===== src/rtl/gate_test_sequencer_pkg.sv =====
// rtl/gate_test_sequencer_pkg.sv - shared state encoding, expected vectors and gate_in bit indices
package gate_test_sequencer_pkg;

  // Sequencer states; encodings are fixed so lab captures decode consistently.
  typedef enum logic [1:0] {
    ST_IDLE   = 2'd0,
    ST_SETTLE = 2'd1,
    ST_CHECK  = 2'd2,
    ST_DONE   = 2'd3
  } state_t;

  // Expected gate_in for each {a,b}: {and, or, not a, xor, nand, nor}.
  localparam logic [5:0] EXP_00 = 6'h0B;
  localparam logic [5:0] EXP_01 = 6'h1E;
  localparam logic [5:0] EXP_10 = 6'h16;
  localparam logic [5:0] EXP_11 = 6'h30;

  // Bit positions of each gate output inside gate_in.
  localparam int BIT_C = 5;  // and
  localparam int BIT_D = 4;  // or
  localparam int BIT_E = 3;  // not a
  localparam int BIT_F = 2;  // xor
  localparam int BIT_G = 1;  // nand
  localparam int BIT_H = 0;  // nor

endpackage


===== src/rtl/gate_test_sequencer_ref_model.sv =====
// rtl/gate_test_sequencer_ref_model.sv - combinational expected-vector lookup for one {a,b} pair
module gate_ref_model
  import gate_test_sequencer_pkg::*;
(
  input  logic       i_a,
  input  logic       i_b,
  output logic [5:0] o_exp
);

  // Table lookup of the golden gate outputs for the applied stimulus.
  always_comb begin
    o_exp = EXP_00;
    case ({i_a, i_b})
      2'b00:   o_exp = EXP_00;
      2'b01:   o_exp = EXP_01;
      2'b10:   o_exp = EXP_10;
      default: o_exp = EXP_11;
    endcase
  end

endmodule


===== src/rtl/gate_test_sequencer.sv =====
// rtl/gate_test_sequencer.sv - sweeps a/b over all combinations and checks the six gate outputs
module gate_test_sequencer
  import gate_test_sequencer_pkg::*;
#(
  parameter int SETTLE_CYCLES = 2,
  parameter int NUM_PASSES    = 1,
  parameter int ERR_W         = 4
) (
  input  logic             clk,
  input  logic             rst,
  input  logic             start,
  input  logic [5:0]       gate_in,
  output logic             a_out,
  output logic             b_out,
  output logic             busy,
  output logic             done,
  output logic             ok,
  output logic [3:0]       fail_mask,
  output logic [ERR_W-1:0] err_count
);

  localparam logic [3:0]       SETTLE_LAST = 4'(SETTLE_CYCLES - 1);
  localparam logic [3:0]       PASS_LAST   = 4'(NUM_PASSES - 1);
  localparam logic [ERR_W-1:0] ERR_MAX     = '1;

  state_t           r_state;
  state_t           w_state_nxt;
  logic [1:0]       r_combo;
  logic [3:0]       r_pass_cnt;
  logic [3:0]       r_settle_cnt;
  logic             r_a;
  logic             r_b;
  logic             r_busy;
  logic             r_ok;
  logic [3:0]       r_fail_mask;
  logic [ERR_W-1:0] r_err_count;

  logic [5:0]       w_exp;
  logic             w_mismatch;
  logic             w_settle_last;
  logic             w_last_check;

  // Expected vector follows the registered stimulus, so it is stable through SETTLE and CHECK.
  gate_ref_model u_ref (
    .i_a   (r_a),
    .i_b   (r_b),
    .o_exp (w_exp)
  );

  assign w_mismatch    = (gate_in != w_exp);
  assign w_settle_last = (r_settle_cnt == SETTLE_LAST);
  assign w_last_check  = (r_combo == 2'd3) && (r_pass_cnt == PASS_LAST);

  // State register; reset aborts any run without producing a done pulse.
  always_ff @(posedge clk) begin
    if (rst) r_state <= ST_IDLE;
    else     r_state <= w_state_nxt;
  end

  // Next-state decode; start only matters while idle.
  always_comb begin
    w_state_nxt = r_state;
    case (r_state)
      ST_IDLE:   if (start) w_state_nxt = ST_SETTLE;
      ST_SETTLE: if (w_settle_last) w_state_nxt = ST_CHECK;
      ST_CHECK:  w_state_nxt = w_last_check ? ST_DONE : ST_SETTLE;
      default:   w_state_nxt = ST_IDLE;
    endcase
  end

  // Stimulus, counters and result registers.
  always_ff @(posedge clk) begin
    if (rst) begin
      r_combo      <= 2'd0;
      r_pass_cnt   <= 4'd0;
      r_settle_cnt <= 4'd0;
      r_a          <= 1'b0;
      r_b          <= 1'b0;
      r_busy       <= 1'b0;
      r_ok         <= 1'b0;
      r_fail_mask  <= 4'd0;
      r_err_count  <= '0;
    end else begin
      case (r_state)
        ST_IDLE: begin
          if (start) begin
            r_combo      <= 2'd0;
            r_pass_cnt   <= 4'd0;
            r_settle_cnt <= 4'd0;
            r_a          <= 1'b0;
            r_b          <= 1'b0;
            r_busy       <= 1'b1;
            r_ok         <= 1'b0;
            r_fail_mask  <= 4'd0;
            r_err_count  <= '0;
          end
        end
        ST_SETTLE: begin
          r_settle_cnt <= r_settle_cnt + 4'd1;
        end
        ST_CHECK: begin
          if (w_mismatch) begin
            r_fail_mask[r_combo] <= 1'b1;
            if (r_err_count != ERR_MAX) r_err_count <= r_err_count + 1'b1;
          end
          if (!w_last_check) begin
            // Stimulus only moves here, on the edge that re-enters SETTLE.
            r_combo      <= r_combo + 2'd1;
            {r_a, r_b}   <= r_combo + 2'd1;
            r_settle_cnt <= 4'd0;
            if (r_combo == 2'd3) r_pass_cnt <= r_pass_cnt + 4'd1;
          end
        end
        default: begin
          r_ok   <= (r_fail_mask == 4'd0);
          r_busy <= 1'b0;
        end
      endcase
    end
  end

  assign a_out     = r_a;
  assign b_out     = r_b;
  assign busy      = r_busy;
  assign done      = (r_state == ST_DONE);
  assign ok        = r_ok;
  assign fail_mask = r_fail_mask;
  assign err_count = r_err_count;

endmodule


===== config.mk =====
export PLATFORM = ihp-sg13g2
export DESIGN_NAME = gate_test_sequencer
export DESIGN_NICKNAME = d
export VERILOG_FILES = /design/src/rtl/gate_test_sequencer_pkg.sv /design/src/rtl/gate_test_sequencer_ref_model.sv /design/src/rtl/gate_test_sequencer.sv
export SDC_FILE = /design/constraint.sdc
export NUM_CORES = 1
export LEC_CHECK = 0
export BUFFER_PORTS_ARGS = -buffer_cell sg13g2_buf_4
export CAP_MARGIN = 20
export CORE_MARGIN = 20
export CORE_UTILIZATION = 51
export CTS_CLUSTER_DIAMETER = 80
export DETAILED_ROUTE_END_ITERATION = 12
export PLACE_DENSITY = 0.74
export SYNTH_ARGS = -nofsm -noshare
export SYNTH_HDL_FRONTEND = slang
export SYNTH_SLANG_ARGS = --single-unit

===== constraint.sdc =====
create_clock -name clk -period 2.5 [get_ports clk]
set_clock_uncertainty 0.05 [all_clocks]
set_input_delay 0 -clock clk [delete_from_list [all_inputs] [get_ports clk]]
set_output_delay 0 -clock clk [all_outputs]
set_load 0.01 [all_outputs]

Word level (Yosys, flattened, before mapping)

Cells that the tools add are included.

Output and inout port bits: 13
Register bits: 24
Input port bits: 9
Logic and storage cells: 78

Bitwise gates (word level): 2
Multiplexer cells: 29
Add/sub/neg operators: 4
Reduce and logical (&&, ||, !) cells: 16
Equal/unequal tests: 15
$lt $le $gt $ge: 2

Operators by type and width:

| kind                  | number |
|---|---|
| $mux W4               | 7 |
| $pmux W4 S2           | 3 |
| $pmux W6 S3           | 1 |
| $add A4 B1 Y4 const B | 3 |
| $ne A2 B2 Y1 const B  | 6 |
| $pmux W4 S3           | 1 |
| $mux W2               | 5 |
| $reduce_and A3 Y1     | 3 |
| $eq A2 B2 Y1 const B  | 4 |
| $logic_not A4 Y1      | 2 |
| $pmux W1 S2           | 4 |
| $reduce_and A4 Y1     | 2 |
| $ne A6 B6 Y1          | 1 |
| $pmux W2 S3           | 1 |
| $mux W1               | 5 |
| $eq A2 B1 Y1 const B  | 2 |
| $eq A4 B1 Y1 const B  | 1 |
| $logic_not A2 Y1      | 2 |
| $ne A4 B4 Y1 const B  | 1 |
| $or A4 B4 Y4          | 1 |
| $pmux W2 S2           | 1 |
| $reduce_and A2 Y1     | 2 |
| $lt A2 B3 Y1 const B  | 1 |
| $reduce_bool A3 Y1    | 1 |
| 7 further kinds       | 8 |

Depth between registers and ports, before layout

Gate-level depths: netlist of the first run.

Depth after elaboration: 7
Depth in mapped cells: 6
Depth with buffers taken out: 5

Cells and area by module

A second synthesis of the first run with hierarchy kept.

Cells, all modules: 155
Area, all modules: 2,309.7 um^2

Modules (own cells, without submodules):

| module              | cells each | area an instance (um^2) | instances |
|---|---|---|---|
| gate_test_sequencer | 149        | 2,257.1                 | 1 |
| gate_ref_model      | 6          | 52.6                    | 1 |

Least setup slack after synthesis of the first run

No wires, ideal clock.

Kind: flip-flop to flip-flop
Start: reg r_combo[0] (netlist name)
End: reg r_err_count[0], in the netlist err_count[0]
Cell stages (with the launch flop): 6
Path buffers: 0
Slack: 1,240 ps
Setup time: 122 ps
Arrival: 1,088 ps
Path through: dfrbpq_1 -> nand2_2 -> or3_1 -> a221oi_1 -> nand2b_2 -> mux2_1

RTL lines:

| what                 | RTL line                   | text |
|---|---|---|
| end signal, assigned | gate_test_sequencer.sv:104 | `if (r_err_count != ERR_MAX) r_err_count <= r_err_count + 1'b1;` |
| end, declared        | gate_test_sequencer.sv:36  | `logic [ERR_W-1:0] r_err_count;` |

Worst setup path after layout of the first run

Start: reg r_state[0]
End: reg r_err_count[0], in the netlist err_count[0]

Cells in the longest elaborated chain, start to end: 3
Elaborated cells on any way between the ends: 8
Classes of those cells: eq/ne: 4; mux: 1; reduce/logical: 3

RTL lines:

| what                                                         | RTL line                  | text |
|---|---|---|
| start, declared                                              | gate_test_sequencer.sv:26 | `state_t r_state;` |
| start signal, assigned                                       | gate_test_sequencer.sv:57 | `else r_state <= w_state_nxt;` |
| $eq A2 B2 Y1 or $logic_not A2 Y1 (tied branches)             | gate_test_sequencer.sv:84 | `case (r_state)` |
| $ne A2 B2 Y1 (no line) or $reduce_bool A2 Y1 (tied branches) | --                        |  |
| $reduce_and A4 Y1 (no line)                                  | --                        |  |

Parallel ways exist; a longest one is shown, timed or not.
A chain may end at the register's enable or synchronous reset.

==> run metrics, run 1 <==
status finished, final reports clean; cell row count 16; Hold Path Class in2reg; uppermost layer routed Metal4; crit path cell chain buf_1 > nor2b_1 > nand2_1 > a221oi_1 > nand2b_2 > mux2_1; DR vias/cell 5.770; Port Buffers 21; chip height 106.8 um; slowest stage delay, CP 0.23 ns; hold path start start; 1st-iter DRT viols 50; Post-Syn Area 0.002277 mm2; area of the core 0.004006 mm2; DRC violations left 0; htree depth 2; die area 0.01141 mm2; die width 106.8 um; GRT Util Overall 0.05554; clock tree from TritonCTS built; wire length per cell 20.80 um; area added between synthesis and finish 23.59%; Slew headroom 0.8831; Crit-path slowest cell dfrbpq_1; nets 209; overall routed net length 4.160 mm; library cells used by synthesis 30; Num Clock Sinks 22; DP HPWL 3.330 mm; worst vdd ir 1.637 mV; TritonCTS Buffers 5; number of fill cells 185; max-fanout violation count 0; Setup crit end kind register; GR Overflow Total 0; Final Max Tran Viols 0; DP Area 0.002742 mm2; initial antenna violation count 0; Routed Antenna Nets 0; sequential area share after synthesis 0.4733; vias in the first global route 1204; Worst R2R Start r_state[0]$_SDFFE_PP0P_; commonest cells after routing, fill and taps aside dfrbpq_1, tiehi, buf_4; Post CTS Setup Buffer Count 0; number of max-cap violations 0; Critical Path Source r_state[0]$_SDFFE_PP0P_; Synth Register Bits 22; ANT cells 0; pwr/cell area 245.8 mW/mm2; fraction of layout cells with a size suffix above 1 0.1550; worst-margin pin slew 0.2931 ns; setup total negative slack 0 ns; minimum clock period 1.476 ns; clock latency on the worst-skew pair 0.19 ns; placed cells 192; tapcell count 0; Metal3 WL 1.971 mm; peak fanout along the critical path 6; crit path DAT 1.51 ns; Syn Inst Count 147; Hold Violations, Final 0; Yosys warning count 1; WS Path Type reg2reg; largest net degree at the start of global routing 9; GPL Wtd Cong 0.5524; Worst setup SP type register; initial core utilization 0.5684; first-pass GRT wire length 6.969 mm; Setup-failing EPs final 0; top-level I/O count 22; Worst EP required 2.53 ns; Synth Area per Inst 15.49 um2; fmax 0.6773 GHz; first drt pass iteration count 4; via count 1154; RSZ-0062 raised after global routing false; post-route cell area 0.002814 mm2; Metal4 wire length 68 um; non-filler cells in the finished layout 200; Metal2 Routed Length 2.120 mm; Lkg Pwr 91.19 nW; Final Cycle Share 0.5905; r2r setup slk 1.02 ns; clk buf depth 2; Clock transition at path regs 0.07 ns; Root Driver buf_2
per-stage QoR:
stage               setup slack [ns]  total power [mW]  hold WS [ns]    util
detailed placement             1.081            0.5824        0.1133  0.6843
global route                  0.9108            0.7208        0.1223  0.7024
floorplan                      1.240            0.5539       0.09971       -
finish                         1.024            0.6916        0.1173  0.7024
global placement               1.159            0.5805        0.1101  0.6843
CTS                            1.052            0.6939        0.1066  0.7024
worst max-delay path: cells and delay by family (launching register included):
kind,cells,cell delay (ns)
muxes,1,0.17
DFF,1,0.23
buffers and inverters,1,0.14
and+or+nand+nor,3,0.55
AOI/OAI and AO/OA,1,0.22
sequential cells by signal, summed over array words and instances (netlist names):
register	flops
busy	1
err_count	4
fail_mask	4
ok	1
r_combo	2
r_pass_cnt	4
r_settle_cnt	4
r_state	2
cells by family (layout without fill, tap and decap cells):
logic type / Yosys count / in the layout / share of synthesized area
other: 1 / 22 / 0.003187
AOI/OAI and AO/OA: 33 / 33 / 0.1538
muxes: 2 / 2 / 0.01594
and+or+nand+nor: 72 / 72 / 0.2996
buffers and inverters: 16 / 48 / 0.04781
DFF: 22 / 22 / 0.4733
xor gates and xnor gates: 1 / 1 / 0.006375
final cells by class:
cell class	count	area (um2)	share of cell area
clock buffers	5	45.36	0.01612
clock inverters	2	10.89	0.003868
inverters	13	72.58	0.02579
multi-input cells	108	1083	0.3849
flip-flops and latches	22	1078	0.3830
tie cells	22	159.7	0.05674
repair buffers	28	364.7	0.1296
power by group:
part,switching (mW),internal (mW),total [mW]
registers,0.00824,0.487,0.495
logic,0.0440,0.0364,0.0804
clock network,0.0733,0.0424,0.116
layer usage:
layer / vias up / GRT usage
Metal2: 519 / 0.1371
Metal3: 20 / 0.09073
Metal4: 0 / 0
Metal5: - / 0
Metal1: 615 / -
Yosys cell counts:
| cell type | count | share of area |
|---|---|---|
| dfrbpq_1 | 22 | 0.47 |
| nand2_1 | 15 | 0.048 |
| inv_1 | 12 | 0.029 |
| o21ai_1 | 12 | 0.048 |
| a21oi_1 | 11 | 0.044 |
| nor2_1 | 9 | 0.029 |
| a221oi_1 | 7 | 0.045 |
| nand2b_1 | 6 | 0.024 |
| nand3_1 | 6 | 0.024 |
| nand3b_1 | 6 | 0.033 |
| and2_1 | 5 | 0.020 |
| nor2b_1 | 5 | 0.020 |
| nor3_1 | 4 | 0.016 |
| nand4_1 | 3 | 0.014 |
| or2_1 | 3 | 0.012 |
| a21o_1 | 2 | 0.011 |
| buf_4 | 2 | 0.013 |
| mux2_1 | 2 | 0.016 |
| nor4_1 | 2 | 0.0096 |
| or3_1 | 2 | 0.011 |
| or4_1 | 2 | 0.013 |
| a21oi_2 | 1 | 0.0064 |
| and3_1 | 1 | 0.0056 |
| buf_1 | 1 | 0.0032 |
| inv_2 | 1 | 0.0032 |
| nand2_2 | 1 | 0.0048 |
| nand2b_2 | 1 | 0.0064 |
| nor4_2 | 1 | 0.0096 |
| tiehi | 1 | 0.0032 |
| xor2_1 | 1 | 0.0064 |
repair_timing:
action	CTS	global route
hold buffers	1	0
gates resized for setup	0	0
hold endpoints to repair	2	0
worst paths after layout:
check                           cells past startpoint                   endpoint
worst min-delay path                                5          busy$_SDFFE_PP0P_
worst max-delay path                                6  err_count[0]$_SDFFE_PP0P_
worst min register to register                      2  fail_mask[1]$_SDFFE_PP0P_
worst max register to register                      6  err_count[0]$_SDFFE_PP0P_
No activity file was read; power rests on OpenSTA's default activity.
==> run 2: changes to the inputs <==
Settings changed: PLACE_DENSITY 0.74 to 0.77.
Clock period 2.5 ns to 1.26 ns, I/O delays scaled along.
==> run metrics, run 2 (same netlist as run 1, synthesis figures left out) <==
Hold Path Class in2reg (unchanged); DR vias/cell 5.732 (was 5.770); tapcell count 0 (unchanged); post-route cell area 0.002914 mm2 (was 0.002814 mm2); clock latency on the worst-skew pair 0.20 ns (was 0.19 ns); Worst R2R Start r_pass_cnt[1]$_SDFFE_PP0P_ (was r_state[0]$_SDFFE_PP0P_); crit path DAT 1.20 ns (was 1.51 ns); GR Overflow Total 0 (unchanged); 1st-iter DRT viols 65 (was 50); fraction of layout cells with a size suffix above 1 0.1770 (was 0.1550); Crit-path slowest cell nor4_2 (was dfrbpq_1); Hold Violations, Final 0 (unchanged); worst-margin pin slew 0.3174 ns (was 0.2931 ns); r2r setup slk 0.08 ns (was 1.02 ns); Metal4 wire length 89 um (was 68 um); Port Buffers 21 (unchanged); commonest cells after routing, fill and taps aside tiehi, buf_4, dfrbpq_1 (was dfrbpq_1, tiehi, buf_4); number of max-cap violations 0 (unchanged); Worst setup SP type register (unchanged); area added between synthesis and finish 27.97% (was 23.59%); Setup-failing EPs final 0 (unchanged); DRC violations left 0 (unchanged); initial antenna violation count 0 (unchanged); Root Driver buf_2 (unchanged); initial core utilization 0.5684 (unchanged); htree depth 2 (unchanged); status finished, final reports clean (unchanged); WS Path Type reg2reg (unchanged); Final Cycle Share 0.9330 (was 0.5905); hold path start start (unchanged); overall routed net length 4.212 mm (was 4.160 mm); peak fanout along the critical path 6 (unchanged); die area 0.01141 mm2 (unchanged); slowest stage delay, CP 0.25 ns (was 0.23 ns); cell row count 16 (unchanged); vias in the first global route 1190 (was 1204); worst vdd ir 3.421 mV (was 1.637 mV); pwr/cell area 475.1 mW/mm2 (was 245.8 mW/mm2); RSZ-0062 raised after global routing true (was false); DP HPWL 3.325 mm (was 3.330 mm); Final Max Tran Viols 0 (unchanged); Lkg Pwr 82.38 nW (was 91.19 nW); max-fanout violation count 0 (unchanged); TritonCTS Buffers 5 (unchanged); most common cell after layout, fill and taps aside tiehi; Clock transition at path regs 0.06 ns (was 0.07 ns); DP Area 0.002794 mm2 (was 0.002742 mm2); die width 106.8 um (unchanged); clock tree from TritonCTS built (unchanged); first drt pass iteration count 4 (unchanged); Setup crit end kind register (unchanged); minimum clock period 1.176 ns (was 1.476 ns); Routed Antenna Nets 0 (unchanged); crit path cell chain or3_1 > nor4_2 > nand3b_1 > o21ai_1 > a21oi_1 (was buf_1 > nor2b_1 > nand2_1 > a221oi_1 > nand2b_2 > mux2_1); R2R depth 5 (was 6); Util after Layout 0.7274 (was 0.7024); via count 1198 (was 1154); Metal2 Routed Length 2.214 mm (was 2.120 mm); wire length per cell 20.15 um (was 20.80 um); first-pass GRT wire length 6.883 mm (was 6.969 mm); Metal3 WL 1.907 mm (was 1.971 mm); fmax 0.8506 GHz (was 0.6773 GHz); area of the core 0.004006 mm2 (unchanged); largest net degree at the start of global routing 9 (unchanged); ANT cells 0 (unchanged); nets 218 (was 209); chip height 106.8 um (unchanged); clk buf depth 2 (unchanged); GRT Util Overall 0.05488 (was 0.05554); GPL Wtd Cong 0.4821 (was 0.5524); setup total negative slack 0 ns (unchanged); Worst EP required 1.29 ns (was 2.53 ns); top-level I/O count 22 (unchanged); Critical Path Source r_pass_cnt[1]$_SDFFE_PP0P_ (was r_state[0]$_SDFFE_PP0P_); reg2reg end r_pass_cnt[2]$_SDFFE_PP0P_ (was err_count[0]$_SDFFE_PP0P_); Slew headroom 0.8734 (was 0.8831); crit path to r_pass_cnt[2]$_SDFFE_PP0P_ (was err_count[0]$_SDFFE_PP0P_); Num Clock Sinks 22 (unchanged)
==> run 2: final cells by class <==
type	instances	area (um2)
Multi-Input combinational cell	108	1094
Fill cell	200	1092
Sequential cell	22	1081
Timing Repair Buffer	37	450.0
Tie cell	22	159.7
Inverter	13	72.58
Clock buffer	5	45.36
Clock inverter	2	10.89
==> run 2: what timing repair did <==
item | in CTS | in global routing
hold buffers | 1 | 0
endpoints found under the hold margin | 3 | 0
setup buffers | 0 | 2
resized for setup | 0 | 4
setup endpoints to repair | 0 | 5
==> run 2: worst min path at each step <==
stage	end	depth (start not counted)	slack (ns)
6_report	busy$_SDFFE_PP0P_	5	0.12
5_1_grt	busy$_SDFFE_PP0P_	5	0.11
4_1_cts	busy$_SDFFE_PP0P_	5	0.11
3_5_place_dp	r_settle_cnt[1]$_SDFFE_PP0P_	2	0.11
3_3_place_gp	r_settle_cnt[2]$_SDFFE_PP0P_	2	0.11
2_1_floorplan	r_settle_cnt[1]$_SDFFE_PP0P_	2	0.1
==> run 2: per-layer routing <==
layer	GRT usage	up-vias	share of wire
Metal5	0	-	0
Metal3	0.08812	30	0.45
Metal4	0	0	0.021
Metal1	-	635	-
Metal2	0.1376	533	0.53
==> run 2: report_power, final <==
| part | total, mW | internal (mW) | switching, mW |
|---|---|---|---|
| Clock | 0.234 | 0.0842 | 0.150 |
| Combinational | 0.167 | 0.0778 | 0.0890 |
| Sequential | 0.984 | 0.967 | 0.0164 |
| Total | 1.38 | 1.13 | 0.255 |
==> run 2: worst max-delay path: cells and delay by family (launching register included) <==
family          cells  cell delay [ns]
simple gates        3             0.61
flops               1             0.23
compound gates      2             0.16
==> run 2: stage by stage <==
step	power, mW	setup slack, ns	instances	hold WS, ns
6_report	1.384	0.08439	209	0.1154
5_1_grt	1.439	-0.007510	209	0.1143
4_1_cts	1.390	0.05801	207	0.1052
3_5_place_dp	1.163	0.08064	199	0.1122
3_3_place_gp	1.160	0.1465	199	0.1070
2_1_floorplan	1.099	0.0002639	168	0.09971
